## src/rtl/mem_port_scheduler_if.sv

```systemverilog
// Signal bundle between the fetch cache / tlblookup requesters, the memory port
// and the scheduler. The scheduler connects through the slave modport.
interface mem_port_scheduler_if #(
    parameter int addr_width = 16
);
    logic                  petitionInstr;
    logic [addr_width-1:0] addressInstr;
    logic                  petitionDat;
    logic [addr_width-1:0] addressDat;
    logic                  weDat;
    logic                  serviceReady;
    logic                  petitionMem;
    logic [addr_width-1:0] addressMem;
    logic                  weMem;
    logic                  serviceReadyInstr;
    logic                  serviceReadyDat;
    logic                  busy;
    logic                  timeoutErr;

    modport master (
        output petitionInstr, addressInstr, petitionDat, addressDat, weDat, serviceReady,
        input  petitionMem, addressMem, weMem, serviceReadyInstr, serviceReadyDat,
               busy, timeoutErr
    );

    modport slave (
        input  petitionInstr, addressInstr, petitionDat, addressDat, weDat, serviceReady,
        output petitionMem, addressMem, weMem, serviceReadyInstr, serviceReadyDat,
               busy, timeoutErr
    );
endinterface

```

## src/rtl/mem_port_scheduler.sv

```systemverilog
// Registered scheduler for the single shared memory port: data requests win,
// but a bounded number of consecutive data grants keeps fetch refills from starving.
module mem_port_scheduler #(
    parameter int addr_width     = 16,
    parameter int starve_limit   = 4,
    parameter int timeout_cycles = 64
) (
    input logic               clk,
    input logic               reset,
    mem_port_scheduler_if.slave bus
);
    localparam int STARVE_W = $clog2(starve_limit + 1);
    localparam int WAIT_W   = $clog2(timeout_cycles);

    localparam logic [STARVE_W-1:0] STARVE_MAX = STARVE_W'(starve_limit);
    localparam logic [WAIT_W-1:0]   WAIT_MAX   = WAIT_W'(timeout_cycles - 1);

    localparam logic [1:0] IDLE       = 2'd0;
    localparam logic [1:0] INSTR_BUSY = 2'd1;
    localparam logic [1:0] DAT_BUSY   = 2'd2;
    localparam logic [1:0] GAP        = 2'd3;

    logic [1:0]            r_state;
    logic [addr_width-1:0] r_addressMem;
    logic                  r_weMem;
    logic                  r_timeoutErr;
    logic [STARVE_W-1:0]   r_starveCnt;
    logic [WAIT_W-1:0]     r_waitCnt;

    logic w_busyState;
    logic w_instrWins;
    logic w_datWins;

    // Instr only wins a contested grant once data has used up its starvation allowance.
    assign w_busyState = (r_state == INSTR_BUSY) || (r_state == DAT_BUSY);
    assign w_instrWins = bus.petitionInstr && (!bus.petitionDat || (r_starveCnt == STARVE_MAX));
    assign w_datWins   = bus.petitionDat && !w_instrWins;

    always_ff @(posedge clk or posedge reset) begin
        if (reset) begin
            r_state      <= IDLE;
            r_addressMem <= '0;
            r_weMem      <= 1'b0;
            r_timeoutErr <= 1'b0;
            r_starveCnt  <= '0;
            r_waitCnt    <= '0;
        end else begin
            case (r_state)
                IDLE: begin
                    if (w_instrWins) begin
                        r_state      <= INSTR_BUSY;
                        r_addressMem <= bus.addressInstr;
                        r_weMem      <= 1'b0;
                        r_starveCnt  <= '0;
                        r_waitCnt    <= '0;
                    end else if (w_datWins) begin
                        r_state      <= DAT_BUSY;
                        r_addressMem <= bus.addressDat;
                        r_weMem      <= bus.weDat;
                        r_waitCnt    <= '0;
                        if (!bus.petitionInstr) begin
                            r_starveCnt <= '0;
                        end else if (r_starveCnt != STARVE_MAX) begin
                            r_starveCnt <= r_starveCnt + STARVE_W'(1);
                        end
                    end
                end
                INSTR_BUSY, DAT_BUSY: begin
                    // The wait counter parks at its limit; the transaction is never aborted.
                    if (bus.serviceReady) begin
                        r_state <= GAP;
                    end else if (r_waitCnt == WAIT_MAX) begin
                        r_timeoutErr <= 1'b1;
                    end else begin
                        r_waitCnt <= r_waitCnt + WAIT_W'(1);
                    end
                end
                default: begin
                    r_state <= IDLE;
                end
            endcase
        end
    end

    assign bus.petitionMem       = w_busyState;
    assign bus.addressMem        = r_addressMem;
    assign bus.weMem             = r_weMem;
    assign bus.serviceReadyInstr = bus.serviceReady && (r_state == INSTR_BUSY);
    assign bus.serviceReadyDat   = bus.serviceReady && (r_state == DAT_BUSY);
    assign bus.busy              = (r_state != IDLE);
    assign bus.timeoutErr        = r_timeoutErr;
endmodule

```

## src/flat_wrapper.sv

```systemverilog
// flat-port wrapper written by rule: the top's interface ports become plain ports
module mem_port_scheduler_flat 
#(
    parameter int addr_width     = 16,
    parameter int starve_limit   = 4,
    parameter int timeout_cycles = 64
)
  (clk, reset, bus_petitionInstr, bus_addressInstr, bus_petitionDat, bus_addressDat, bus_weDat, bus_serviceReady, bus_petitionMem, bus_addressMem, bus_weMem, bus_serviceReadyInstr, bus_serviceReadyDat, bus_busy, bus_timeoutErr);
  mem_port_scheduler_if #(.addr_width(addr_width)) bus_i ();
  input logic clk;
  input logic reset;
  input wire logic [$bits(bus_i.petitionInstr)-1:0] bus_petitionInstr;
  input wire logic [$bits(bus_i.addressInstr)-1:0] bus_addressInstr;
  input wire logic [$bits(bus_i.petitionDat)-1:0] bus_petitionDat;
  input wire logic [$bits(bus_i.addressDat)-1:0] bus_addressDat;
  input wire logic [$bits(bus_i.weDat)-1:0] bus_weDat;
  input wire logic [$bits(bus_i.serviceReady)-1:0] bus_serviceReady;
  output wire logic [$bits(bus_i.petitionMem)-1:0] bus_petitionMem;
  output wire logic [$bits(bus_i.addressMem)-1:0] bus_addressMem;
  output wire logic [$bits(bus_i.weMem)-1:0] bus_weMem;
  output wire logic [$bits(bus_i.serviceReadyInstr)-1:0] bus_serviceReadyInstr;
  output wire logic [$bits(bus_i.serviceReadyDat)-1:0] bus_serviceReadyDat;
  output wire logic [$bits(bus_i.busy)-1:0] bus_busy;
  output wire logic [$bits(bus_i.timeoutErr)-1:0] bus_timeoutErr;
  assign bus_i.petitionInstr = bus_petitionInstr;
  assign bus_i.addressInstr = bus_addressInstr;
  assign bus_i.petitionDat = bus_petitionDat;
  assign bus_i.addressDat = bus_addressDat;
  assign bus_i.weDat = bus_weDat;
  assign bus_i.serviceReady = bus_serviceReady;
  assign bus_petitionMem = bus_i.petitionMem;
  assign bus_addressMem = bus_i.addressMem;
  assign bus_weMem = bus_i.weMem;
  assign bus_serviceReadyInstr = bus_i.serviceReadyInstr;
  assign bus_serviceReadyDat = bus_i.serviceReadyDat;
  assign bus_busy = bus_i.busy;
  assign bus_timeoutErr = bus_i.timeoutErr;
  mem_port_scheduler #(.addr_width(addr_width), .starve_limit(starve_limit), .timeout_cycles(timeout_cycles)) u_core (.clk(clk), .reset(reset), .bus(bus_i));
endmodule
```

## config.mk

```make
export PLATFORM = asap7
export DESIGN_NAME = mem_port_scheduler_flat
export DESIGN_NICKNAME = d
export VERILOG_FILES = /design/src/rtl/mem_port_scheduler_if.sv /design/src/rtl/mem_port_scheduler.sv /design/src/flat_wrapper.sv
export SDC_FILE = /design/constraint.sdc
export NUM_CORES = 1
export LEC_CHECK = 0
export BUFFER_PORTS_ARGS = -buffer_cell BUFx4_ASAP7_75t_R
export CORE_MARGIN = 2
export CORE_UTILIZATION = 56
export CORNER = BC
export DETAILED_ROUTE_END_ITERATION = 7
export PLACE_DENSITY_LB_ADDON = 0.1
export SETUP_SLACK_MARGIN = 15.0
export SYNTH_ARGS = -nofsm -noshare
export SYNTH_HDL_FRONTEND = slang
export SYNTH_SLANG_ARGS = --single-unit
```

## constraint.sdc

```tcl
# times in ps, capacitances in fF
create_clock -name clk -period 425 [get_ports clk]
set_input_delay 106.25 -clock clk [delete_from_list [all_inputs] [get_ports clk]]
set_output_delay 106.25 -clock clk [all_outputs]
set_load 2 [all_outputs]
```

==> results of run 1 <==
==> sequential cells by signal, summed over array words and instances, names as in the netlist <==
name,flops
u_core.bus.timeoutErr,1
u_core.r_starveCnt,3
u_core.bus.addressMem,16
u_core.r_waitCnt,6
u_core.r_state,2
u_core.bus.weMem,1
==> per-stage QoR <==
step	hold WS, ps	cells
after floorplan	37.4	197
after global routing	40.7	303
after detailed placement	39.3	295
after global placement	38.8	295
final	39.0	303
after CTS	39.4	303
==> path summary, 6_finish.rpt <==
path,startpoint,to,slack [ps]
setup / recovery,bus_serviceReady,bus_serviceReadyDat,156
hold / removal,u_core.r_waitCnt[5],u_core.r_waitCnt[5],39
setup reg to reg,u_core.r_state[0],u_core.r_starveCnt[1],229
hold reg to reg,u_core.r_waitCnt[5],u_core.r_waitCnt[5],39
max in group asynchronous,reset,u_core.r_state[0],279
min in group asynchronous,reset,u_core.bus.addressMem[4],120
==> kinds of logic (layout without fill, tap and decap cells) <==
family | count (synthesis) | after routing | synth area share
flops | 29 | 29 | 0.466
other cells | 1 | 29 | 0.00185
buf+inv | 40 | 100 | 0.0884
compound gates | 56 | 56 | 0.274
xor+xnor | 1 | 1 | 0.00680
simple gates | 42 | 42 | 0.163
==> cells in the final DEF (no fill, tap or decap), types with 2 or more instances in the layout <==
| cell type | Yosys | routed |
|---|---|---|
| AND2x2 | 19 | 19 |
| AND3x1 | 8 | 8 |
| AND4x1 | 2 | 2 |
| AO21x1 | 25 | 25 |
| AO221x1 | 4 | 4 |
| AO221x2 | 2 | 2 |
| AOI21x1 | 2 | 2 |
| BUFx2 | 4 | 5 |
| BUFx4 | 0 | 59 |
| BUFx8 | 0 | 2 |
| DFFASRHQNx1 | 29 | 29 |
| INVx1 | 30 | 30 |
| INVx2 | 2 | 2 |
| NAND2x1 | 2 | 2 |
| NOR2x1 | 3 | 3 |
| OA22x2 | 16 | 16 |
| OAI21x1 | 2 | 2 |
| OR3x1 | 2 | 2 |
| TIEHIx1 | 1 | 29 |
==> area by class of cell <==
class | instances | area [µm²] | area share
sequential | 29 | 11.0 | 0.338
tap | 46 | 1.34 | 0.0412
multi-input combinational | 99 | 10.5 | 0.322
timing repair buffer | 59 | 6.02 | 0.185
inverter | 33 | 1.50 | 0.0461
tie | 29 | 1.27 | 0.0390
clock buffer | 8 | 0.948 | 0.0291
==> metal layers <==
layer,GRT usage,wire [µm],share of wire,vias up
M4,0.0521,96,0.18,41
M6,0,0,0,0
M3,0.116,235,0.43,168
M5,0.0300,40,0.074,0
M7,0,0,0,-
M2,0.116,170,0.31,982
M1,-,-,-,718
==> power by group through the flow <==
stage               sequential [mW]  combinational [mW]  clock [mW]
floorplan                     0.184               0.232           0
global placement              0.191               0.317           0
detailed placement            0.191               0.318           0
CTS                           0.188               0.319      0.0894
global route                  0.190               0.333      0.0931
finish                        0.188               0.316      0.0883
==> critical path: cells and delay by family <==
family	cells	cell delay (ps)
buf+inv	2	36
simple gates	1	20
==> impl_results.md, run 1 <==
- CTS tree: done
- Fill cells: 203
- Synth top area cells: DFFASRHQNx1 47%, OA22x2 9.9%, AO21x1 9.3%
- Worst Slack Setup Final: 156 ps
- WHS Path Cells: 1
- Worst-Margin Slew: 179 ps
- Clock sink count: 29
- Yosys reg bits: 29
- Cell chosen for the clock root: BUFx2
- Die Width: 10.5 µm
- RSZ-0062 raised after global routing: false
- First-pass GRT wire length: 899 µm
- Share of layout cells above drive strength 1: 0.455
- Post-DRT Antenna Nets: 0
- Sequential fraction of the synthesis area: 0.466
- Drt wl/cell: 1.79 µm
- Initial Util: 0.591
- CP most frequent cell: BUFx4
- Worst R2R Path Depth: 5
- CP Max Fanout: 3
- Largest net degree at the start of global routing: 30
- Switching share of power: 0.343
- Cells resized by post-CTS repair: 0
- Combinational share of power: 0.534
- LEAKAGE: 16.7 nW
- N_diodes: 0
- Clock share of power: 0.149
- Total track usage: 0.0632
- Startpoint types: input pin
- Status: finished, final reports clean
- Setup Fix Bufs, Post-CTS: 0
- Row count: 23
- Share of the synthesized area in the top cell type: 0.466
- Die Area: 110 µm²
- Design area: 32.5 µm²
- Clock Tree Buf Depth: 2
- PwrDens: 18200 nW/µm²
- Area of placed instances: 31.6 µm²
- Die height: 10.5 µm
- Minimum clock period: 269 ps
- Top post-synthesis cells by count: 30 x INVx1, 29 x DFFASRHQNx1, 25 x AO21x1
- Total of max-cap violations: 0
- Syn_area_per_cell: 0.140 µm²
- Final Hold Viols: 0
- Area Growth Syn to Fin: 38.0%
- Cell Int Power: 0.389 mW
- Via density: 6.30
- Worst VDD drop: 5600 µV
- Vias in the first global route: 1898
- Max_slew headroom: 0.440
- Post-synth ARST share: 1.00
- Clock-pin slew of the registers on the worst-case setup and hold paths: 21 ps
- Crit. End Element: output pin
- Core ar.: 39.9 µm²
- Top-level port count: 60
- Worst-case clock skew: 3.12 ps
- Area leader, netlist: DFFASRHQNx1
- Max Freq: 3.72 GHz
- Sw Pwr: 0.203 mW
- Final worst path period share: 0.633
- Setup violators final: 0
- Total power: 0.593 mW
- Yosys warning count: 1
- Iter 0 DRT Violations: 88
- PortBufs: 59
- Post-Route Utilization: 0.815
- Detailed-route DRC error count: 0
- Post-CTS Hold Buffers: 0
- Critical Path Max Stage Delay: 20 ps
- Worst path cell trace: BUFx4 > AND3x1 > BUFx4
- WP data required: 319 ps
- Congestion Overflow GR: 0
- Post-Syn Area: 23.6 µm²
- Critical Path AT: 163 ps
- Crit path max-delay cell type: BUFx4
- Flop pwr share: 0.317
- Via Count: 1909
- Final nets: 294
- TNS Setup: 0 ps
- Place WS: 156 ps
- Number of buffers created by CTS: 5
- Top-count cell post-synth: INVx1
- Worst-Skew Late Latency: 37 ps
- Global placer's final weighted congestion: 0.539
- Hold Crit Class: reg -> reg
- Drt pass-1 iters: 4
- Final Max Slew Viols: 0
- Detailed Route WL: 542 µm
- Htree depth: 2
- Netlist cell types: 32
- Post-synthesis instance total: 169
- WS Path Type: in -> out
- Post-DP HPWL: 431 µm
- Post-synth top flop: DFFASRHQNx1
(Power assumes the default switching activity.)
==> run 2, diff against run 1 <==
Settings changed: CORE_UTILIZATION 56 to 47.
Clock period 425 ps to 230 ps, I/O delays scaled along.
==> run 2 against run 1 <==
  * Routed wire length increased by 1.3%
  * Register-to-register slack got worse by 190 ps
  * Combinational power increased by 100%
  * Die area increased by 12%
  * Sequential cell count unchanged
  * Setup slack got worse by 130 ps
  * Critical path type is now reg -> out
==> impl_results.md, run 2 (synthesized netlist as in run 1, its figures left out) <==
- Worst-case clock skew: 2.98 ps
- Most frequent cells in the layout: 57 x BUFx4, 30 x INVx1, 29 x DFFASRHQNx1, 29 x TIEHIx1, 25 x AO21x1
- Fill cells: 262
- Initial Util: 0.498
- Setup violators final: 0
- Area Growth Syn to Fin: 40.1%
- Wl on M2: 200 µm
- Worst R2R Path Depth: 6
- Reg2Reg Capture Point: u_core.r_starveCnt[1]
- WHS Path Cells: 1
- Final worst path period share: 0.904
- Combinational share of power: 0.582
- Worst VDD drop: 5940 µV
- Die height: 11.1 µm
- Critical Path AT: 151 ps
- Global placer's final weighted congestion: 0.563
- Row count: 25
- PortBufs: 59
- Detailed-route DRC error count: 0
- Via density: 5.84
- Max Freq: 4.81 GHz
- Post-DP HPWL: 425 µm
- Switching share of power: 0.352
- Htree depth: 2
- N_diodes: 0
- Hold Startpoint: u_core.r_waitCnt[5]
- Number of flip-flops in the largest register: 16
- Crit. End Element: output pin
- Total power: 1.08 mW
- Iter 0 DRT Violations: 65
- Final Max Slew Viols: 0
- CP Max Fanout: 3
- Die Width: 11.1 µm
- Clock Tree Buf Depth: 2
- Top-level port count: 60
- PwrDens: 32800 nW/µm²
- Final nets: 302
- RR Startpoint: u_core.r_state[0]
- Final Hold Viols: 0
- CTS tree: done
- Critical Path Max Stage Delay: 47 ps
- Die Area: 123 µm²
- Startpoint types: flip-flop
- Total track usage: 0.0551
- Share of layout cells above drive strength 1: 0.470
- Via Count: 1835
- Area of placed instances: 31.9 µm²
- Status: finished, final reports clean
- Cell Int Power: 0.702 mW
- Worst-Margin Slew: 105 ps
- Design area: 33.1 µm²
- Hold Crit Class: reg -> reg
- Cell chosen for the clock root: BUFx2
- Vias in the first global route: 1729
- Clock share of power: 0.108
- TNS Setup: 0 ps
- Total of max-cap violations: 0
- Core ar.: 47.4 µm²
- Minimum clock period: 208 ps
- R2R Setup Slk: 37 ps
- Crit path max-delay cell type: DFFASRHQNx1
- RSZ-0062 raised after global routing: false
- Number of buffers created by CTS: 5
- First-pass GRT wire length: 876 µm
- Clock sink count: 29
- Largest net degree at the start of global routing: 30
- Flop pwr share: 0.310
- M4 wire length: 74 µm
- LEAKAGE: 17.0 nW
- WS Path Type: reg -> out
- Post-DRT Antenna Nets: 0
- Clock-pin slew of the registers on the worst-case setup and hold paths: 20 ps
- Worst path cell trace: BUFx3 > INVx2 > AND3x1 > BUFx4
- Post-Route Utilization: 0.698
- Worst-Skew Late Latency: 36 ps
- Drt wl/cell: 1.75 µm
- Sw Pwr: 0.382 mW
- Commonest non-fill, non-tap cell in the layout: BUFx4
- WP data required: 173 ps
- Detailed Route WL: 549 µm
- DR WL M3: 237 µm
- Congestion Overflow GR: 0
- Max_slew headroom: 0.671
- Drt pass-1 iters: 3
- Hold EP: u_core.r_waitCnt[5]
==> run 2: through the flow <==
stage          cells  hold WS (ps)  setup slack (ps)
6_report         314          39.6              22.0
2_1_floorplan    197          37.4              57.2
5_1_grt          314          40.9              16.3
3_5_place_dp     301          40.2              36.1
4_1_cts          311          40.2              15.5
3_3_place_gp     301          39.5              37.6
==> run 2: cell type report <==
| type | count | area [µm²] | share of cell area |
|---|---|---|---|
| inverters | 33 | 1.50 | 0.0454 |
| tie cells | 29 | 1.27 | 0.0384 |
| well taps | 50 | 1.46 | 0.0441 |
| flip-flops and latches | 29 | 11.0 | 0.333 |
| clock buffers | 7 | 0.612 | 0.0185 |
| repair buffers | 67 | 6.75 | 0.204 |
| multi-input cells | 99 | 10.5 | 0.317 |
==> run 2: critical path: cells and delay by family (launching register included) <==
family / cells / cell delay, ps
simple gates: 1 / 21
flops: 1 / 47
buf+inv: 3 / 46
==> run 2: repair_timing <==
item                       4_1_cts  5_1_grt
resized for setup                0        2
pin swaps                        0        2
setup endpoints to repair        3        3
hold buffers                     0        0
setup buffers                    3        3
==> run 2: worst max path at each step <==
stage | from | cells after the start | to | slack (ps)
floorplan | u_core.r_waitCnt[0] | 5 | u_core.r_waitCnt[2] | 57
global placement | bus_petitionInstr | 5 | u_core.r_starveCnt[1] | 38
detailed placement | bus_petitionInstr | 5 | u_core.r_starveCnt[1] | 36
CTS | u_core.r_state[1] | 3 | bus_serviceReadyDat | 15
global route | u_core.r_state[0] | 4 | bus_serviceReadyInstr | 16
finish | u_core.r_state[0] | 4 | bus_serviceReadyInstr | 22
==> run 2: power groups by stage <==
stage / clock [mW] / sequential, mW / combinational [mW]
final: 0.117 / 0.335 / 0.631
after global routing: 0.123 / 0.339 / 0.661
after CTS: 0.118 / 0.341 / 0.612
after detailed placement: 0 / 0.353 / 0.590
after global placement: 0 / 0.352 / 0.588
after floorplan: 0 / 0.340 / 0.428
==> run 2: metal layers <==
layer,up-vias,part of all wire,GRT usage
M2,970,0.36,0.112
M1,733,-,-
M4,31,0.13,0.0417
M3,101,0.43,0.0954
M7,-,0,0
M6,0,0,0
M5,0,0.067,0.0235
==> run 3, diff against run 2 <==
Settings changed: GPL_TIMING_DRIVEN set to 0, PLACE_DENSITY set to 0.81, PLACE_DENSITY_LB_ADDON 0.1 to unset.
==> run 3 against run 2 <==
  * Utilization grew 0.89 points
  * Clock-buffer cell count increased by 1
  * Critical path depth shrank 1
  * First-iteration DRC count rose by 4.6%
  * Register-to-register slack better by 6 ps
  * Critical endpoint is now bus_petitionMem
==> impl_results.md, run 3 (synthesized netlist as in run 1, its figures left out) <==
- Number of flip-flops in the largest register: 16
- Largest net degree at the start of global routing: 30
- Clock-pin slew of the registers on the worst-case setup and hold paths: 22 ps
- LEAKAGE: 17.4 nW
- Worst VDD drop: 6490 µV
- WP data required: 173 ps
- Number of buffers created by CTS: 5
- PwrDens: 33700 nW/µm²
- Via Count: 1888
- Commonest non-fill, non-tap cell in the layout: BUFx4
- Initial Util: 0.498
- WS Path Type: reg -> out
- Die Area: 123 µm²
- Max_slew headroom: 0.400
- Minimum clock period: 209 ps
- Detailed Route WL: 561 µm
- PortBufs: 59
- Iter 0 DRT Violations: 68
- Htree depth: 2
- N_diodes: 0
- Placed cell count: 306
- Die Width: 11.1 µm
- Drt wl/cell: 1.77 µm
- Critical Path AT: 152 ps
- Drt pass-1 iters: 3
- Total of max-cap violations: 0
- Clock sink count: 29
- Critical Path Max Stage Delay: 43 ps
- Max Freq: 4.78 GHz
- Share of layout cells above drive strength 1: 0.476
- Setup violators final: 0
- Top-level port count: 60
- Worst-case clock skew: 2.96 ps
- Crit path max-delay cell type: DFFASRHQNx1
- TNS Setup: 0 ps
- Startpoint types: flip-flop
- CTS tree: done
- Via density: 5.96
- Final Max Slew Viols: 0
- RSZ-0062 raised after global routing: false
- Post-DRT Antenna Nets: 0
- Area Growth Syn to Fin: 41.9%
- Most frequent cells in the layout: 58 x BUFx4, 30 x INVx1, 29 x DFFASRHQNx1, 29 x TIEHIx1, 25 x AO21x1
- R2R Setup Slk: 43 ps
- Cell chosen for the clock root: BUFx2
- Core ar.: 47.4 µm²
- Final Hold Viols: 0
- Die height: 11.1 µm
- Worst path cell trace: BUFx4f > XOR2x2 > BUFx4
- Worst-Skew Late Latency: 37 ps
- CP Max Fanout: 8
- Clock Tree Buf Depth: 2
- Congestion Overflow GR: 0
- Layout Cells excl Fill: 317
- Final worst path period share: 0.910
- Global placer's final weighted congestion: 0.547
- Hold Crit Class: reg -> reg
- Status: finished, final reports clean
- Final nets: 304
- Post-DP HPWL: 446 µm
- Worst-Margin Slew: 192 ps
- Row count: 25
- Detailed-route DRC error count: 0
- First-pass GRT wire length: 877 µm
- Crit. End Element: output pin
- Total track usage: 0.0561
- Vias in the first global route: 1797
run 3: cell types whose count changed in the layout (fill, tap and decap cells not counted), sizes merged:
cell and change:
BUF +3
run 3: area by class of cell:
| cell class | count | area (µm²) |
|---|---|---|
| fillers | 244 | 13.9 |
| tie cells | 29 | 1.27 |
| clock buffers | 8 | 0.904 |
| repair buffers | 62 | 6.30 |
| well taps | 50 | 1.46 |
| multi-input cells | 99 | 10.5 |
| inverters | 33 | 1.50 |
| flip-flops and latches | 29 | 11.0 |
| plain buffers | 7 | 0.583 |
run 3: per-layer routing:
metal / up-vias / track usage / wire length (µm)
M2: 986 / 0.107 / 188
M1: 738 / - / -
M7: - / 0 / 0
M6: 0 / 0 / 0
M3: 126 / 0.0963 / 246
M4: 38 / 0.0447 / 81
M5: 0 / 0.0308 / 45
run 3: report_power, final:
| group | internal [mW] | total [mW] | switching (mW) |
|---|---|---|---|
| Sequential | 0.293 | 0.339 | 0.0458 |
| Clock | 0.0930 | 0.161 | 0.0677 |
| Combinational | 0.355 | 0.629 | 0.274 |
| Total | 0.741 | 1.13 | 0.388 |
run 3: final timing paths:
| path | from | to | depth (start not counted) |
|---|---|---|---|
| setup / recovery | u_core.r_state[0] | bus_petitionMem | 3 |
| hold / removal | u_core.r_waitCnt[5] | u_core.r_waitCnt[5] | 1 |
| setup reg to reg | u_core.r_starveCnt[0] | u_core.bus.addressMem[2] | 6 |
| hold reg to reg | u_core.r_waitCnt[5] | u_core.r_waitCnt[5] | 1 |
| max in group asynchronous | reset | u_core.r_waitCnt[0] | 2 |
| min in group asynchronous | reset | u_core.bus.addressMem[12] | 2 |
run 3: through the flow:
| step | hold slack [ps] | utilization | worst slack, ps | power [mW] | cell area (µm²) |
|---|---|---|---|---|---|
| after detailed placement | 39.0 | 0.682 | 42.9 | 0.961 | 32.3 |
| final | 39.1 | 0.706 | 20.8 | 1.13 | 33.5 |
| after global routing | 42.4 | 0.706 | 14.1 | 1.17 | 33.5 |
| after floorplan | 37.4 | - | 57.2 | 0.768 | 24.8 |
| after CTS | 39.1 | 0.704 | 17.2 | 1.13 | 33.4 |
| after global placement | 38.6 | 0.682 | 42.8 | 0.958 | 32.3 |
run 3: repair_timing:
item	4_1_cts	5_1_grt
endpoints found under the setup margin	1	2
resized for setup	0	1
pin swaps	0	0
hold buffers	0	0
setup buffers	2	1
run 3: worst max-delay path: cells and delay by family (launching register included):
| family | cells | cell delay [ps] |
|---|---|---|
| flops | 1 | 43 |
| buf+inv | 2 | 41 |
| xor+xnor | 1 | 30 |
